[config.mk]
export PLATFORM = ihp-sg13g2
export DESIGN_NAME = fx2fl_conv_arbiter
export DESIGN_NICKNAME = d
export VERILOG_FILES = /design/src/rtl/fx2fl_conv_arbiter.sv
export SDC_FILE = /design/constraint.sdc
export NUM_CORES = 1
export LEC_CHECK = 0
export BUFFER_PORTS_ARGS = -buffer_cell sg13g2_buf_2
export CORE_MARGIN = 24
export CORE_UTILIZATION = 35
export CTS_CLUSTER_SIZE = 8
export DETAILED_ROUTE_END_ITERATION = 7
export GPL_TIMING_DRIVEN = 0
export PLACE_DENSITY = 0.56
export SLEW_MARGIN = 20
export SYNTH_ARGS = -nofsm -noshare
export SYNTH_HDL_FRONTEND = slang
export SYNTH_HIERARCHICAL = 1
export SYNTH_SLANG_ARGS = --single-unit
[constraint.sdc]
create_clock -name clk -period 4.24 [get_ports clk]
set_input_delay 0.636 -clock clk [delete_from_list [all_inputs] [get_ports clk]]
set_output_delay 0.636 -clock clk [all_outputs]
set_load 0.02 [all_outputs]
[src/rtl/fx2fl_conv_arbiter.sv]
// fx2fl_conv_arbiter: round-robin sharing of one Q16.16-to-float32 converter with a registered valid/ready output stage
module fixedp2floatp (
  input  logic [31:0] fixed,
  output logic [31:0] fp
);
  logic [31:0] mag, sh;
  logic [4:0]  p;
  logic        rnd;
  // normalise magnitude to bit 31, round to nearest even on the 8 dropped bits
  always_comb begin
    mag = fixed[31] ? -fixed : fixed;
    p = '0;
    for (int i = 0; i < 32; i++) if (mag[i]) p = i[4:0];
    sh = mag << (5'd31 - p);
    rnd = sh[7] && ((|sh[6:0]) || sh[8]);
    fp = (mag == '0) ? '0 : {fixed[31], 8'(p) + 8'd111, sh[30:8]} + 32'(rnd);
  end
endmodule

module fx2fl_conv_arbiter #(
  parameter int NUM_REQ = 4,
  parameter int ID_W = $clog2(NUM_REQ),
  parameter int CNT_W = 16
) (
  input  logic                  clk,
  input  logic                  rst_n,
  input  logic [NUM_REQ-1:0]    req_valid,
  input  logic [32*NUM_REQ-1:0] req_fixed,
  output logic [NUM_REQ-1:0]    req_ready,
  output logic                  out_valid,
  output logic [31:0]           out_float,
  output logic [ID_W-1:0]       out_id,
  input  logic                  out_ready,
  output logic [CNT_W-1:0]      conv_count
);
  typedef enum logic {EMPTY, FULL} state_t;
  state_t           state, state_n;
  logic [ID_W-1:0]  ptr, g;
  logic             any, can_accept, acc;
  logic [31:0]      conv;

  fixedp2floatp u_conv (.fixed(req_fixed[32*g +: 32]), .fp(conv));

  // first valid requester at or after the pointer, wrapping around
  always_comb begin
    g = '0;
    any = 1'b0;
    for (int k = 0; k < NUM_REQ; k++)
      if (!any && req_valid[(int'(ptr) + k) % NUM_REQ]) begin
        any = 1'b1;
        g = ID_W'((int'(ptr) + k) % NUM_REQ);
      end
  end

  // grant handshake and output-stage next state
  always_comb begin
    can_accept = (state == EMPTY) || out_ready;
    req_ready = (rst_n && any && can_accept) ? NUM_REQ'(1) << g : '0;
    acc = |(req_valid & req_ready);
    state_n = acc ? FULL : (out_ready ? EMPTY : state);
  end

  // output register, pointer advance on acceptance, consumption counter
  always_ff @(posedge clk) begin
    if (!rst_n) begin
      state <= EMPTY;
      ptr <= '0;
      out_float <= '0;
      out_id <= '0;
      conv_count <= '0;
    end else begin
      state <= state_n;
      if (acc) begin
        out_float <= conv;
        out_id <= g;
        ptr <= (g == ID_W'(NUM_REQ - 1)) ? '0 : g + 1'b1;
      end
      if (state == FULL && out_ready) conv_count <= conv_count + 1'b1;
    end
  end

  assign out_valid = (state == FULL);
endmodule

; Word-level counts from Yosys, hierarchy flattened
; Cells that the tools add are included.
[op_classes]
n_addsub = 9
multipliers = 0
n_div = 0
magnitude_cmp = 4
eq_ne = 1
shift = 3
n_mux = 56
bitwise_logic = 5
reduce_logical = 19
[op_table]
columns = cell, n
row1 = indexed part select 128 x 8 -> 32 bit, 1
row2 = 2-to-1 mux 5 bit, 16
row3 = 2-to-1 mux 32 bit, 2
row4 = 2-to-1 mux 4 bit, 9
row5 = adder 32 x 1 -> 32 bit, 1
row6 = logical NOT 32 bit, 1
row7 = negator 32 bit, 1
row8 = << shifter 32 x 5 -> 31 bit, 1
row9 = "adder 16 x 1 -> 16 bit, second input constant", 1
row10 = 2-to-1 mux 1 bit, 14
row11 = 2-to-1 mux 2 bit, 7
row12 = "less-than comparator 3 x 4 -> 1 bit, second input constant", 3
row13 = 2-to-1 mux 3 bit, 4
row14 = "adder 5 x 7 -> 8 bit, second input constant", 1
row15 = binary-select mux 1 bit (select 2 bit), 4
row16 = logical AND 1 bit, 7
row17 = OR reduction 7 bit, 1
row18 = OR reduction 2 bit, 3
row19 = "subtractor 5 bit, first input constant", 1
row20 = "adder 2 x 1 -> 2 bit, second input constant", 2
row21 = "adder 2 bit, second input constant", 2
row22 = bitwise AND 4 bit, 1
row23 = OR reduction 4 bit, 1
row24 = "<< shifter 1 x 2 -> 4 bit, first input constant", 1
row25 = 7 further kinds, 12
[totals]
register_bits = 53
latch_bits = 0
ram_bits = 0
mem_bits_ro = 0
in_bits = 135
out_inout_bits = 55
wordCells = 102
mem_count = 0

; Depth between registers and ports, before layout
[logic_depth]
depth_word = 55
mapped_depth = 32
depth_no_buf = 21

; By module
; The synthesis kept the hierarchy.
[by_module_without_submodules]
columns = module, instances, cells_each, area_per_inst_um2, seq_area_each_um2
row1 = fixedp2floatp, 1, 839, 9326.8, 0.0
row2 = fx2fl_conv_arbiter, 1, 292, 5840.5, 2596.4

; Least setup slack after synthesis
; Ideal clock, no wire load.
[synth_timing]
path_type = input-to-reg
startpoint = input req_valid[0]
endpoint = register out_float[20]
t_arrival_ns = 4.424
required_ns = 4.114
setup_slack_ns = -0.310
stages = 30
n_path_buf = 9
cell_sequence = nor2b_1 -> nor4_1 -> a21o_2 -> buf_16 -> buf_16 -> mux4_1 -> buf_4 -> nor4_1 -> buf_2 -> and3_1 -> buf_2 -> nand3_1 -> buf_2 -> and3_2 -> or4_1 -> buf_2 -> nor4_2 -> a21o_2 -> buf_8 -> buf_8 -> mux2_1 -> a221oi_1 -> nand3_1 -> a221oi_1 -> and4_1 -> nand4_1 -> nor4_1 -> xor2_1 -> inv_1 -> o21ai_1
[synth_via]
elab_chain_len = 53
[synth_lines]
columns = element, line
row1 = start: declaration, 27  ; input logic [NUM_REQ-1:0] req_valid,
row2 = binary-select mux 1 bit (select 2 bit), 49  ; if (!any && req_valid[(int'(ptr) + k) % NUM_REQ]) begin
row3 = 2-to-1 mux 1 bit (not written as such), 49
row4 = 2-to-1 mux 1 bit, 49
row5 = logical NOT 1 bit, 49
row6 = logical AND 1 bit, 49
row7 = 2-to-1 mux 1 bit, 49
row8 = logical NOT 1 bit, 49
row9 = logical AND 1 bit, 49
row10 = [38 not listed], n/a
row11 = subtractor 5 bit, 14  ; sh = mag << (5'd31 - p);
row12 = << shifter 32 x 5 -> 31 bit, 14
row13 = OR reduction 7 bit, 15  ; rnd = sh[7] && ((|sh[6:0]) || sh[8]);
row14 = logical OR 1 bit, 15
row15 = logical AND 1 bit, 15
row16 = adder 32 x 1 -> 32 bit, 16  ; fp = (mag == '0) ? '0 : {fixed[31], 8'(p) + 8'd111, sh[30:8]} + 32'(rnd);
row17 = 2-to-1 mux 32 bit (*), 16
row18 = net conv[20], 40  ; logic [31:0] conv;
row19 = end signal: assignment, 74  ; out_float <= conv;
row20 = end: declaration, 31  ; output logic [31:0] out_float,
; Mark *: on every way through the listed nets, which the timed path passes. The rest lies on a longest branch. The select of a mux whose other input is x is not followed.
; A chain may end at the register's enable or synchronous reset.

; Final worst setup path
[layout_timing]
startpoint = input req_valid[0]
endpoint = register out_float[25]
; The elaborated chain is that of the path after synthesis.

==> results.py <==
metrics = {
    "sta": {
        "drv_fanout": 0,
        "relSlewSlack_pct": 84.7,
        "finalCritPeriodShare_pct": 118,
        "fmax_mhz": 199,
        "finalHoldViolations": 0,
        "setup_ws_ns": -0.779,
        "drv_slew": 0,
        "setup_violations": 27,
        "period_minus_slack_ns": 5.02,
        "rsz0062_at_grt": "yes",
        "skew_ns": 0.00500,
        "tightest_slew_ns": 0.383,
    },
    "route": {
        "routed_wl_mm": 50.0,
        "drt-initial-drc-count": 818,
        "firstDrtPassIters": 5,
        "via_per_inst": 6.42,
        "ant_nets": 0,
        "vias": 10700,
        "drc": 0,
        "drt-wirelength-per-cell_um": 30.0,
    },
    "yosys": {
        "synth_common_cells": "nor2_1 (115), o21ai_1 (96), nand3_1 (78)",
        "yosysMostFrequentCell": "nor2_1",
        "synth_largest_area_cell": "dfrbpq_1",
        "syn_area_mm2": 0.0152,
        "seq_area_frac_synth_pct": 17.1,
        "syn_area_per_cell_um2": 13.4,
        "yosysUniqueCellTypes": 40,
        "yosys_most_used_dff": "dfrbpq_1",
        "ys_ff_latch": 53,
        "yosys-top-cells-area": "dfrbpq_1 (17%), mux4_1 (12%), o21ai_1 (5.7%)",
        "synth_top_area_share_pct": 17.1,
        "yosysWarnings": 4,
        "syn-instance-count": 1131,
    },
    "clock_tree": {
        "htreeDepth": 3,
        "postCtsHoldBufs": 0,
        "clockBufferDepth": 2,
        "tritoncts": "done",
        "cts_buffers": 9,
        "clk_pin_slew_worst_paths_ns": 0.03,
        "insertion_delay_ns": 0.18,
        "cts_sinks": 53,
        "cts_root_buf": "buf_8",
    },
    "outcome": {
        "violations": "negative setup slack",
        "status": "finished with violations",
    },
    "pwr": {
        "seqPwrFrac_pct": 20.4,
        "vdd_drop_max_mv": 5.50,
        "pwr-share-clk_pct": 6.8,
        "p_per_area_mw_per_mm2": 202,
        "intPower_mw": 2.45,
        "leakage_nw": 1470,
        "switchingPower_mw": 1.78,
        "sw_frac_of_total_pct": 42.0,
        "p_total_mw": 4.23,
        "combPwrFrac_pct": 72.9,
    },
    "cells_and_area": {
        "fill_cells": 2651,
        "layout.nets": 1801,
        "antenna_cells": 0,
        "layout-drive-gt1-share_pct": 26.5,
        "syn_to_final_growth_pct": 37.9,
    },
    "global_routing": {
        "antenna_found_initial": 0,
        "groute.usage.overall_pct": 9.62,
        "grt_pass1_vias": 10500,
        "grt_pass1_wl_mm": 73.0,
        "overflow": 0,
        "grt_max_degree": 9,
    },
    "run": {
        "max_cap_viol_count": 0,
    },
    "die": {
        "fp.dieArea_mm2": 0.0656,
        "core_mm2": 0.0424,
        "tap_cells": 0,
        "die_w_um": 256,
        "initial_utilization_pct": 35.8,
        "rows": 54,
        "die_h_um": 256,
        "io-pin-count": 190,
    },
    "min_path": {
        "hp-class": "reg -> reg",
    },
    "place": {
        "dp_hpwl_mm": 40.2,
        "post-place-ws_ns": -2.84,
        "finalWeightedCongestion": 0.576,
        "portBuffers": 188,
    },
    "setup_path": {
        "cp_data_required_time_ns": 4.30,
        "path_max_fanout": 8,
        "startpoint_type": "primary input",
        "cp-end-kind": "flip-flop",
        "arrival_ns": 5.08,
        "cpPeakStageDelay_ns": 0.28,
        "slowest_stage": "mux4_1",
        "worst-setup-path-type": "in -> reg",
    },
}
registers in the layout, summed over array words and instances, names as in the netlist:
name	count
out_id	2
conv_count	16
out_float	32
out_valid	1
ptr	2
worst paths after layout:
check / start / endpoint / slack [ns] / cells after the start
max reg2reg: ptr[0] / out_float[25] / -0.45 / 36
max: req_valid[0] / out_float[25] / -0.78 / 37
min reg2reg: out_float[22] / out_float[22] / 0.28 / 2
min: out_float[22] / out_float[22] / 0.28 / 2
cells in the final DEF (no fill, tap or decap), drive strengths merged:
cell type,count
or4,8
nand2b,13
inv,67
mux2,36
xor2,25
nand2,75
nor2b,13
and4,15
or2,14
nor4,29
a22oi,29
nor3,44
nand4,22
nor2,119
buf,604
xnor2,45
o21ai,96
and3,13
mux4,49
tiehi,53
or3,10
a21o,28
a221oi,47
dfrbpq,53
and2,30
nand3b,4
a21oi,48
nand3,78
power by group through the flow:
stage | logic (mW) | registers [mW] | clock network [mW]
finish | 3.08 | 0.861 | 0.286
global route | 3.29 | 0.870 | 0.309
CTS | 2.87 | 0.862 | 0.296
detailed placement | 2.48 | 0.868 | 0
global placement | 2.40 | 0.865 | 0
floorplan | 1.71 | 0.918 | 0
final cells by class:
cell class	instances	area, um^2	share of cell area, %
clock inverters	3	16.3	0.0781
flip-flops and latches	53	2600	12.4
multi-input cells	890	11000	52.7
clock buffers	9	212	1.02
repair buffers	482	4780	22.9
plain buffers	113	1540	7.37
inverters	64	356	1.70
tie cells	53	385	1.84
critical path: cells and delay by family:
family,cells,cell delay (ns)
compound gates,5,0.57
buf+inv,21,2.26
mux,3,0.65
simple gates,8,0.97
layer usage:
| metal | wire length (um) | part of all wire [%] | global-route usage, % |
|---|---|---|---|
| Metal5 | 68 | 0.14 | 0 |
| Metal4 | 4120 | 8.2 | 0.862 |
| Metal3 | 22800 | 45 | 15.8 |
| Metal2 | 23100 | 46 | 22.6 |
cell families (layout without fill, tap and decap cells):
| logic type | count (synthesis) | count (layout) | synth area share, % |
|---|---|---|---|
| compound gates | 248 | 248 | 17.6 |
| xor+xnor | 70 | 70 | 6.70 |
| buf+inv | 187 | 671 | 12.1 |
| flops | 53 | 53 | 17.1 |
| mux | 85 | 85 | 16.6 |
| other cells | 1 | 53 | 0.0479 |
| simple gates | 487 | 487 | 29.7 |
timing repair:
action                                  CTS  global route
setup buffers                           166            59
pin swaps                                91            75
endpoints found under the hold margin     0             0
endpoints found under the setup margin   31            31
gates resized for setup                 166            56
per-stage QoR:
stage | hold slack (ns) | TNS [ns] | area, um^2 | cells | util [%]
6_report | 0.285 | -15.97 | 20900 | 1667 | 49.3
4_1_cts | 0.289 | -12.86 | 20200 | 1614 | 47.5
2_1_floorplan | 0.319 | -2.57 | 15600 | 1183 | -
3_3_place_gp | 0.276 | -24.65 | 17300 | 1371 | 40.8
5_1_grt | 0.298 | -22.61 | 20900 | 1667 | 49.3
3_5_place_dp | 0.281 | -75.54 | 17900 | 1453 | 42.2
Power figures use the tool's default switching activity.
